File: src/rtl/adc_frame_sync.sv
`default_nettype none
// ============================================================================
// Module      : adc_frame_sync
// Description : Re-times left/right ADC words from an asynchronous word clock
//               into stereo frames with a valid/ready handshake.
// Revision    : 1.0 - initial release
// ============================================================================
module adc_frame_sync #(
    parameter int WIDTH       = 16,
    parameter int SYNC_STAGES = 2
) (
    input  logic             CLK,
    input  logic             reset,
    input  logic             wclkIn,
    input  logic             lrckIn,
    input  logic [WIDTH-1:0] leftIn,
    input  logic [WIDTH-1:0] rightIn,
    output logic [WIDTH-1:0] leftOut,
    output logic [WIDTH-1:0] rightOut,
    output logic             outValid,
    input  logic             outReady,
    output logic             overflow,
    input  logic             clearOverflow
);

    localparam logic [0:0] c_WAIT_LEFT  = 1'b0;
    localparam logic [0:0] c_WAIT_RIGHT = 1'b1;

    logic [SYNC_STAGES-1:0] r_wclk_sync;
    logic [SYNC_STAGES-1:0] r_lrck_sync;
    logic                   r_wclk_prev;
    logic                   r_event;
    logic                   r_event_left;
    logic [0:0]             r_state;
    logic [WIDTH-1:0]       r_hold;

    logic w_fall;
    logic w_complete;
    logic w_drop;

    always_ff @(posedge CLK or posedge reset) begin
        if (reset) begin
            r_wclk_sync  <= '0;
            r_lrck_sync  <= '0;
            r_wclk_prev  <= 1'b0;
            r_event      <= 1'b0;
            r_event_left <= 1'b0;
        end else begin
            r_wclk_sync  <= {r_wclk_sync[SYNC_STAGES-2:0], wclkIn};
            r_lrck_sync  <= {r_lrck_sync[SYNC_STAGES-2:0], lrckIn};
            r_wclk_prev  <= r_wclk_sync[SYNC_STAGES-1];
            r_event      <= w_fall;
            r_event_left <= r_lrck_sync[SYNC_STAGES-1];
        end
    end

    // The channel bit travels beside the edge detector so both refer to the same word.
    assign w_fall     = ~r_wclk_sync[SYNC_STAGES-1] & r_wclk_prev;
    assign w_complete = r_event & ~r_event_left & (r_state == c_WAIT_RIGHT);
    assign w_drop     = w_complete & outValid & ~outReady;

    always_ff @(posedge CLK or posedge reset) begin
        if (reset) begin
            r_state <= c_WAIT_LEFT;
            r_hold  <= '0;
        end else if (r_event) begin
            if (r_event_left) begin
                r_hold  <= leftIn;
                r_state <= c_WAIT_RIGHT;
            end else if (r_state == c_WAIT_RIGHT) begin
                r_state <= c_WAIT_LEFT;
            end
        end
    end

    always_ff @(posedge CLK or posedge reset) begin
        if (reset) begin
            leftOut  <= '0;
            rightOut <= '0;
            outValid <= 1'b0;
        end else if (w_complete && (!outValid || outReady)) begin
            leftOut  <= r_hold;
            rightOut <= rightIn;
            outValid <= 1'b1;
        end else if (outValid && outReady) begin
            outValid <= 1'b0;
        end
    end

    // A drop wins over a coincident clear so no lost frame goes unreported.
    always_ff @(posedge CLK or posedge reset) begin
        if (reset) begin
            overflow <= 1'b0;
        end else if (w_drop) begin
            overflow <= 1'b1;
        end else if (clearOverflow) begin
            overflow <= 1'b0;
        end
    end

endmodule
`default_nettype wire

File: config.mk
export PLATFORM = asap7
export DESIGN_NAME = adc_frame_sync
export DESIGN_NICKNAME = d
export VERILOG_FILES = /design/src/rtl/adc_frame_sync.sv
export SDC_FILE = /design/constraint.sdc
export NUM_CORES = 1
export LEC_CHECK = 0
export ABC_AREA = 1
export BUFFER_PORTS_ARGS = -buffer_cell BUFx2_ASAP7_75t_R
export CAP_MARGIN = 10
export CELL_PAD_IN_SITES_DETAIL_PLACEMENT = 1
export CELL_PAD_IN_SITES_GLOBAL_PLACEMENT = 2
export CORE_UTILIZATION = 36
export CORNER = BC
export CTS_BUF_LIST = BUFx16f_ASAP7_75t_R
export CTS_CLUSTER_DIAMETER = 15
export DETAILED_ROUTE_END_ITERATION = 6
export PLACE_DENSITY = 0.86
export SLEW_MARGIN = 30
export SYNTH_ARGS = -nofsm -noshare
export SYNTH_HDL_FRONTEND = slang
export SYNTH_SLANG_ARGS = --single-unit
File: constraint.sdc
# times in ps, capacitances in fF
create_clock -name CLK -period 150 [get_ports CLK]
set_input_delay 30 -clock CLK [delete_from_list [all_inputs] [get_ports CLK]]
set_output_delay 30 -clock CLK [all_outputs]
set_load 2 [all_outputs]
==> results.yml, run 1 <==
worst_setup_path:
  required_ps: 172
  start_kind: "flip-flop"
  startpoint: "r_event_left$_DFF_PP0_"
  end_kind: "flip-flop"
  crit_chain: "BUFx6f, INVx4, NOR3x2, BUFx6f, BUFx16f, NAND3x2, NAND2x2"
  r2r_start: "r_event_left$_DFF_PP0_"
  slowest_stage: "DFFASRHQNx1"
  r2r_end: "leftOut[4]$_DFFE_PP0P_"
  crit_fanout: 7
  path_class: "reg -> reg"
  cpMostUsedCell: "BUFx6f"
  r2r_cells: 7
  worstPathArrival_ps: 170
  ff2ff_setup_slack_ps: 1
  max_stage_delay_ps: 41
pwr:
  powerDensity_mw_per_mm2: 35600
  vdd_ir_drop_max_v: 0.0101
  leakagePower_nw: 35.2
logic_synthesis:
  synth-simple-area-share_pct: 32.2
  seq_area_frac_synth_pct: 44.1
  synthTopCellsByArea: "DFFASRHQNx1, NAND3x2, NAND2x2"
  ys_types: 22
  ys_ff_latch: 58
  synth_cells: 269
  synth_most_common_cell: "DFFASRHQNx1"
  synth_ff_type: "DFFASRHQNx1"
  synth_compound_area_share_pct: 10.8
  synth_commonest_cells: "DFFASRHQNx1, OAI21x1, NAND3x2, NAND2x2, INVx3"
  synth_top_area_cell: "DFFASRHQNx1"
  synthArstFlopShare_pct: 100
  ys_warn_count: 1
  synth_comb_area_leader: "simple AND/OR/NAND/NOR gates"
  synth_xor_area_share_pct: 0
  synth_top_area_share_pct: 44.1
  synth_adder_area_share_pct: 0
  syn_area_um2: 49.9
  synth_area_per_cell_um2: 0.185
placed_design:
  io_buffers: 71
  dpl_worst_slack_ps: 4.57
  dpl.hpwl_um: 639
  place.gp.congestion: 0.508
  dp_cells: 488
clock_tree:
  clk_path_buf_depth: 2
  cts_made_buffers: 9
  clock-sinks: 58
  h-tree-depth: 3
  clk_latency_ps: 36
  cts_tree: "built"
  root_buffer: "BUFx16f"
  clk_pin_slew_ps: 8
drt:
  vias: 2719
  drt-total-wl_um: 833
  vias_per_cell: 5.34
  drt_iter0_drc: 80
  drtPass1Iterations: 3
  wire_per_inst_um: 1.64
  final_antenna_net_count: 0
  drc: 0
floorplanning:
  start_util_pct: 36.7
  die_y_um: 13.8
  num_rows: 43
  io_pins: 72
  die_w_um: 13.8
  dieArea_um2: 190
  core_area_um2: 136
worst_hold_path:
  min_to: "r_lrck_sync[0]$_DFF_PP0_"
  hold_depth: 2
  hold_path.class: "in -> reg"
  hold_start: "lrckIn"
global_route:
  grt.total_usage_pct: 5.84
  grt_pass1_vias: 2858
  grt_pass1_wl_mm: 1.40
  grt_max_degree: 39
  grt_overflow_total: 0
timing:
  hold-worst-slack_ps: 5.08
  fin_setup_tns_ps: 0
  finalCriticalPeriod_ps: 149
  timing.final.crit_share_pct: 99.0
  slew_viol_final: 0
  fin_skew_ps: 2.68
  tightest_slew_ps: 63.4
  setup_violations: 0
  fmax_ghz: 6.73
  relSlewSlack_pct: 80.2
  setup_ws_ps: 1.45
  finalHoldViolations: 0
  rsz0062_at_grt: "yes"
cells_and_area:
  final_cells: 509
  num_antenna_cells: 0
  drive_above_1_share_pct: 49.2
  syn_to_final_growth_pct: 28.9
  fin_util_pct: 47.3
  num-nets-final: 456
job:
  max-cap-violations: 0
status:
  status: "completed"
-- timing repair --
action,CTS,global route
setup buffers,0,1
hold buffers,3,0
endpoints found under the setup margin,0,14
resized for setup,0,3
endpoints found under the hold margin,3,0
-- per-stage QoR --
step,instance area [µm²],total power (W)
floorplan,52.4,0.00127
global placement,60.2,0.00144
detailed placement,60.2,0.00145
CTS,63.7,0.00231
global route,64.3,0.00237
finish,64.3,0.00229
-- worst max path at each step --
| stage | slack, ps | to | depth (start not counted) |
|---|---|---|---|
| final | 1 | leftOut[4]$_DFFE_PP0P_ | 7 |
| after detailed placement | 5 | rightOut[3]$_DFFE_PP0P_ | 5 |
| after global routing | -2 | rightOut[3]$_DFFE_PP0P_ | 6 |
| after global placement | 7 | rightOut[5]$_DFFE_PP0P_ | 5 |
| after CTS | 3 | rightOut[3]$_DFFE_PP0P_ | 5 |
| after floorplan | -3 | leftOut[15]$_DFFE_PP0P_ | 4 |
-- report_power, final --
part	switching (W)	internal (W)	total [W]
clock network	0.000289	0.000560	0.000849
registers	0.0000918	0.000651	0.000743
logic	0.000400	0.000295	0.000694
total	0.000780	0.00151	0.00229
-- metal layers --
layer | GRT usage (%) | wire length (µm)
M2 | 12.5 | 324
M3 | 11.3 | 409
M4 | 1.88 | 52
M5 | 3.16 | 47
M6 | 0 | 0
M7 | 0 | 0
-- final cells by class --
type                       instances  area [µm²]
inverter                          59        3.57
tap                               86        2.51
tie                               58        2.54
multi-input combinational        136        21.4
timing repair buffer              96        8.92
clock buffer                       9        2.89
fill                             809        71.7
clock inverter                     7       0.452
sequential                        58        22.0
-- critical path, delay by kind of cell, from the launching register on --
| kind | cells | cell delay [ps] |
|---|---|---|
| buf+inv | 4 | 57 |
| simple gates | 3 | 33 |
| flops | 1 | 41 |
-- registers in the layout, summed over array words and instances, names as in the netlist --
signal,flops
r_wclk_sync,2
leftOut,16
r_wclk_prev,1
overflow,1
r_lrck_sync,2
r_event,1
outValid,1
r_hold,16
rightOut,16
r_event_left,1
r_state,1
-- placed cells by master (no fill, tap or decap), drive strengths merged, types with 17 or more instances in the layout --
master / count
INV: 66
NAND3: 33
BUF: 105
AO21: 17
NAND2: 33
TIEHI: 58
DFFASRHQN: 58
NOR2: 19
OAI21: 32
-- kinds of logic (layout without fill, tap and decap cells) --
logic type	Yosys count	count (layout)
and+or+nand+nor	86	86
buffers and inverters	74	171
DFF	58	58
AOI/OAI and AO/OA	50	50
other	1	58
No activity file was read; power rests on OpenSTA's default activity.
==> run 2: changes to the inputs <==
GPL_TIMING_DRIVEN = 0   (was default)
PLACE_DENSITY = default   (was 0.86)
PLACE_DENSITY_LB_ADDON = 0.1   (was default)
==> run 2 against run 1 <==
Register-to-register slack worse by 3 ps. Core utilization grew 0.95 points. Critical endpoint is now rightOut[2]$_DFFE_PP0P_. Power increased by 0.56%. Maximum frequency decreased by 2.1%. Largest cell class unchanged. Clock power rose by 0.9%. The run now ends with setup timing unresolved. Largest power group unchanged.
==> results.yml, run 2 (synthesis results as in run 1) <==
status:
  status: "complete, but fails checks"
  violations: "setup timing"
timing:
  slew_viol_final: 0
  fin_skew_ps: 3.28
  finalCriticalPeriod_ps: 152
  setup_violations: 21
  finalHoldViolations: 0
  hold-worst-slack_ps: 3.48
  relSlewSlack_pct: 81.0
  timing.final.crit_share_pct: 101
  tightest_slew_ps: 60.8
  rsz0062_at_grt: "yes"
  setup_ws_ps: -1.72
  fmax_ghz: 6.59
placed_design:
  place_area_um2: 60.6
  dpl.hpwl_um: 627
  dp_cells: 485
  io_buffers: 71
  place.gp.congestion: 0.509
worst_setup_path:
  r2r_cells: 6
  end_kind: "flip-flop"
  start_kind: "flip-flop"
  crit_fanout: 10
  path_class: "reg -> reg"
  ff2ff_setup_slack_ps: -2
  required_ps: 171
  r2r_end: "rightOut[2]$_DFFE_PP0P_"
  r2r_start: "r_event_left$_DFF_PP0_"
  worstPathArrival_ps: 172
cells_and_area:
  final_area_um2: 65.6
  layout_common_cells: "BUFx2, DFFASRHQNx1, TIEHIx1, INVx3, OAI21x1"
  multi_input_area_um2: 21.4
  final_common_cell: "BUFx2"
  syn_to_final_growth_pct: 31.5
  num-nets-final: 465
  drive_above_1_share_pct: 50.5
  final_cells: 518
  fin_util_pct: 48.2
  ff_latch_area_um2: 22.0
  fillerInstances: 838
  num_antenna_cells: 0
  top_regs: "leftOut x16, r_hold x16, rightOut x16"
drt:
  wirelength_m2_um: 361
  wire_per_inst_um: 1.62
  drtPass1Iterations: 3
  drt_iter0_drc: 47
  vias_per_cell: 5.29
  vias: 2739
  drc: 0
  drt-total-wl_um: 839
  final_antenna_net_count: 0
  wl_m3_um: 384
  wl_m4_um: 51
global_route:
  grt_pass1_wl_mm: 1.41
  grt.total_usage_pct: 5.99
  grt_pass1_vias: 2822
  grt_max_degree: 26
  grt_overflow_total: 0
floorplanning:
  io_pins: 72
  dieArea_um2: 190
  num_rows: 43
  core_area_um2: 136
  start_util_pct: 36.7
  die_w_um: 13.8
  die_y_um: 13.8
clock_tree:
  h-tree-depth: 3
  root_buffer: "BUFx16f"
  cts_tree: "built"
  clk_latency_ps: 37
  clk_pin_slew_ps: 9
  clk_path_buf_depth: 2
  cts_made_buffers: 9
  clock-sinks: 58
pwr:
  leakagePower_nw: 37.8
  vdd_ir_drop_max_v: 0.0107
  powerDensity_mw_per_mm2: 35100
job:
  max-cap-violations: 0
worst_hold_path:
  hold_path.class: "in -> async"
## run 2: how the worst max path moves through the flow
stage / slack, ps / start / endpoint / cells past startpoint
6_report: -2 / r_event_left$_DFF_PP0_ / rightOut[2]$_DFFE_PP0P_ / 6
5_1_grt: -6 / r_event_left$_DFF_PP0_ / rightOut[6]$_DFFE_PP0P_ / 6
4_1_cts: -3 / r_event_left$_DFF_PP0_ / leftOut[10]$_DFFE_PP0P_ / 6
3_5_place_dp: -14 / r_event$_DFF_PP0_ / rightOut[15]$_DFFE_PP0P_ / 5
3_3_place_gp: -33 / reset / r_hold[7]$_DFFE_PP0P_ / 2
2_1_floorplan: -3 / r_event_left$_DFF_PP0_ / leftOut[15]$_DFFE_PP0P_ / 4
## run 2: routing by layer
layer	track usage [%]	part of all wire, %
M7	0	0
M6	0	0
M5	3.13	5.0
M4	2.11	6.1
M3	10.8	46
M2	13.7	43
## run 2: worst max-delay path: stages (launching register included)
cell and delay, ps:
DFFASRHQNx1 50, BUFx3 21, NAND3x2 10, BUFx6f 16, BUFx12f 15, OAI21x1 11
NAND2x2 10
## run 2: cell type report
cell class | count | area share (%)
plain buffers | 15 | 4.42
clock buffers | 9 | 4.40
clock inverters | 7 | 0.711
inverters | 59 | 5.42
multi-input cells | 136 | 32.7
flip-flops and latches | 58 | 33.5
well taps | 86 | 3.82
tie cells | 58 | 3.87
repair buffers | 90 | 11.2
## run 2: where the power goes
group | switching (W) | total (W) | internal [W]
registers | 0.0000918 | 0.000743 | 0.000651
clock network | 0.000296 | 0.000857 | 0.000562
logic | 0.000399 | 0.000699 | 0.000300
## run 2: per-stage QoR
step / setup WS [ps] / TNS [ps] / total power, W
2_1_floorplan: -3.14 / -79.2 / 0.00127
3_3_place_gp: -33.1 / -2110 / 0.00144
3_5_place_dp: -13.6 / -441 / 0.00145
4_1_cts: -2.70 / -39.2 / 0.00233
5_1_grt: -6.49 / -162 / 0.00239
6_report: -1.72 / -15.4 / 0.00230
## run 2: what timing repair did
| action | in CTS | in global routing |
|---|---|---|
| pin swaps | 1 | 8 |
| hold buffers | 3 | 0 |
| resized for setup | 0 | 2 |
| cloned | 0 | 0 |
| setup endpoints to repair | 46 | 41 |
| endpoints found under the hold margin | 3 | 0 |
| setup buffers | 8 | 6 |
==> run 3: changes to the inputs <==
CELL_PAD_IN_SITES_DETAIL_PLACEMENT = 0   (was 1)
CELL_PAD_IN_SITES_GLOBAL_PLACEMENT = 1   (was 2)
CORE_UTILIZATION = 42   (was 36)
==> run 3 against run 2 <==
Register-to-register slack barely moved. Sequential power about the same. Clock power fell by 5.7%. Maximum frequency hardly changed. Critical path depth down 1. The run still ends with setup timing unresolved. Die area decreased by 12%. Count of clock-buffer cells in the layout unchanged. Routed wire length down 9.1%. Critical path type unchanged.
==> results.yml, run 3 (synthesis results as in run 1) <==
cells_and_area:
  final_common_cell: "BUFx2"
  top_regs: "leftOut x16, r_hold x16, rightOut x16"
  num-nets-final: 463
  syn_to_final_growth_pct: 30.4
  drive_above_1_share_pct: 49.1
  num_antenna_cells: 0
  final_cells: 508
  layout_common_cells: "BUFx2, DFFASRHQNx1, TIEHIx1, OAI21x1, NAND3x2"
floorplanning:
  core_area_um2: 117
  die_y_um: 12.9
  num_rows: 40
  dieArea_um2: 166
  die_w_um: 12.9
  start_util_pct: 42.5
  io_pins: 72
timing:
  slew_viol_final: 0
  timing.final.crit_share_pct: 101
  tightest_slew_ps: 63.0
  setup_violations: 12
  fin_setup_tns_ps: -11.5
  relSlewSlack_pct: 80.3
  finalHoldViolations: 0
  finalCriticalPeriod_ps: 152
  fmax_ghz: 6.59
  fin_skew_ps: 2.69
  rsz0062_at_grt: "yes"
  setup_ws_ps: -1.68
pwr:
  vdd_ir_drop_max_v: 0.0127
  leakagePower_nw: 37.2
  powerDensity_mw_per_mm2: 34600
worst_setup_path:
  max_stage_delay_ps: 51
  r2r_end: "leftOut[10]$_DFFE_PP0P_"
  r2r_cells: 5
  worstSetupEndpoint: "leftOut[10]$_DFFE_PP0P_"
  crit_fanout: 10
  path_class: "reg -> reg"
  ff2ff_setup_slack_ps: -2
  slowest_stage: "DFFASRHQNx1"
  startpoint: "r_state$_DFFE_PP0P_"
  required_ps: 171
  end_kind: "flip-flop"
  crit_chain: "INVx2, NAND3x2, BUFx12f, OAI21x1, NAND2x2"
  r2r_start: "r_state$_DFFE_PP0P_"
  worstPathArrival_ps: 173
  start_kind: "flip-flop"
clock_tree:
  clk_path_buf_depth: 2
  clk_latency_ps: 37
  h-tree-depth: 3
  cts_made_buffers: 9
  cts_tree: "built"
  clock-sinks: 58
  clk_pin_slew_ps: 7
  root_buffer: "BUFx16f"
worst_hold_path:
  hold_path.class: "in -> reg"
drt:
  wl_m3_um: 366
  drt_iter0_drc: 41
  drc: 0
  drtPass1Iterations: 2
  wire_per_inst_um: 1.50
  drt-total-wl_um: 763
  vias: 2629
  wirelength_m2_um: 299
  vias_per_cell: 5.18
  final_antenna_net_count: 0
  wl_m4_um: 62
global_route:
  grt_pass1_vias: 2687
  grt_overflow_total: 0
  grt.total_usage_pct: 6.29
  grt_pass1_wl_mm: 1.31
  gr-usage-m3_pct: 11.8
  use_m2_pct: 13.9
  busiest_layer: "M2"
  m4_usage_pct: 2.55
  grt_max_degree: 27
placed_design:
  dpl.hpwl_um: 581
  place.gp.congestion: 0.507
  io_buffers: 71
  dpl_worst_slack_ps: -12.7
  dp_cells: 479
status:
  status: "complete, but fails checks"
  violations: "setup timing"
job:
  max-cap-violations: 0
## run 3: changes by cell type in the layout (fill, tap and decap cells not counted), sizes merged
cell	previous run	this run
INV	66	64
BUF	114	112
## run 3: report_power, final
part           total (W)  internal, W  switching, W
clock           0.000808     0.000549      0.000259
sequential      0.000742     0.000652     0.0000906
combinational   0.000701     0.000304      0.000397
total            0.00225      0.00151      0.000746
## run 3: how the worst min path moves through the flow
stage                          endpoint  startpoint  slack [ps]  cells past startpoint
3_3_place_gp   r_lrck_sync[0]$_DFF_PP0_      lrckIn          31                      1
4_1_cts        r_lrck_sync[0]$_DFF_PP0_      lrckIn           2                      2
6_report       r_lrck_sync[0]$_DFF_PP0_      lrckIn           5                      2
2_1_floorplan  r_lrck_sync[0]$_DFF_PP0_      lrckIn          20                      0
3_5_place_dp   r_lrck_sync[0]$_DFF_PP0_      lrckIn          31                      1
5_1_grt        r_lrck_sync[0]$_DFF_PP0_      lrckIn           4                      2
## run 3: critical path, delay by kind of cell, from the launching register on
kind	cells	cell delay [ps]
flops	1	51
compound gates	1	11
simple gates	2	36
buf+inv	2	34
## run 3: repair_timing
item / in CTS / in global routing
hold buffers: 3 / 0
setup buffers: 6 / 6
endpoints found under the hold margin: 3 / 0
resized for setup: 0 / 1
endpoints found under the setup margin: 44 / 32
pin swaps: 4 / 3
## run 3: metal layers
layer / up-vias / part of all wire (%)
M7: - / 0
M6: 0 / 0
M5: 0 / 4.5
M4: 44 / 8.1
M3: 114 / 48
M2: 1428 / 39
M1: 1043 / -
## run 3: cell type report
class                           count  area [µm²]
Buffer                             15        2.86
Clock buffer                        9        2.89
Clock inverter                      5       0.233
Fill cell                         657        52.2
Inverter                           59        3.56
Multi-Input combinational cell    136        21.4
Sequential cell                    58        22.0
Tap cell                           80        2.33
Tie cell                           58        2.54
Timing Repair Buffer               88        7.20
## run 3: metrics by stage
step	total power [W]	hold slack (ps)	utilization, %	cell area (µm²)
finish	0.00225	4.56	55.5	65.0
global route	0.00233	4.27	55.5	65.0
CTS	0.00227	2.32	55.0	64.4
detailed placement	0.00145	31.1	51.6	60.5
global placement	0.00144	31.1	51.1	59.9
floorplan	0.00127	20.0	-	52.4
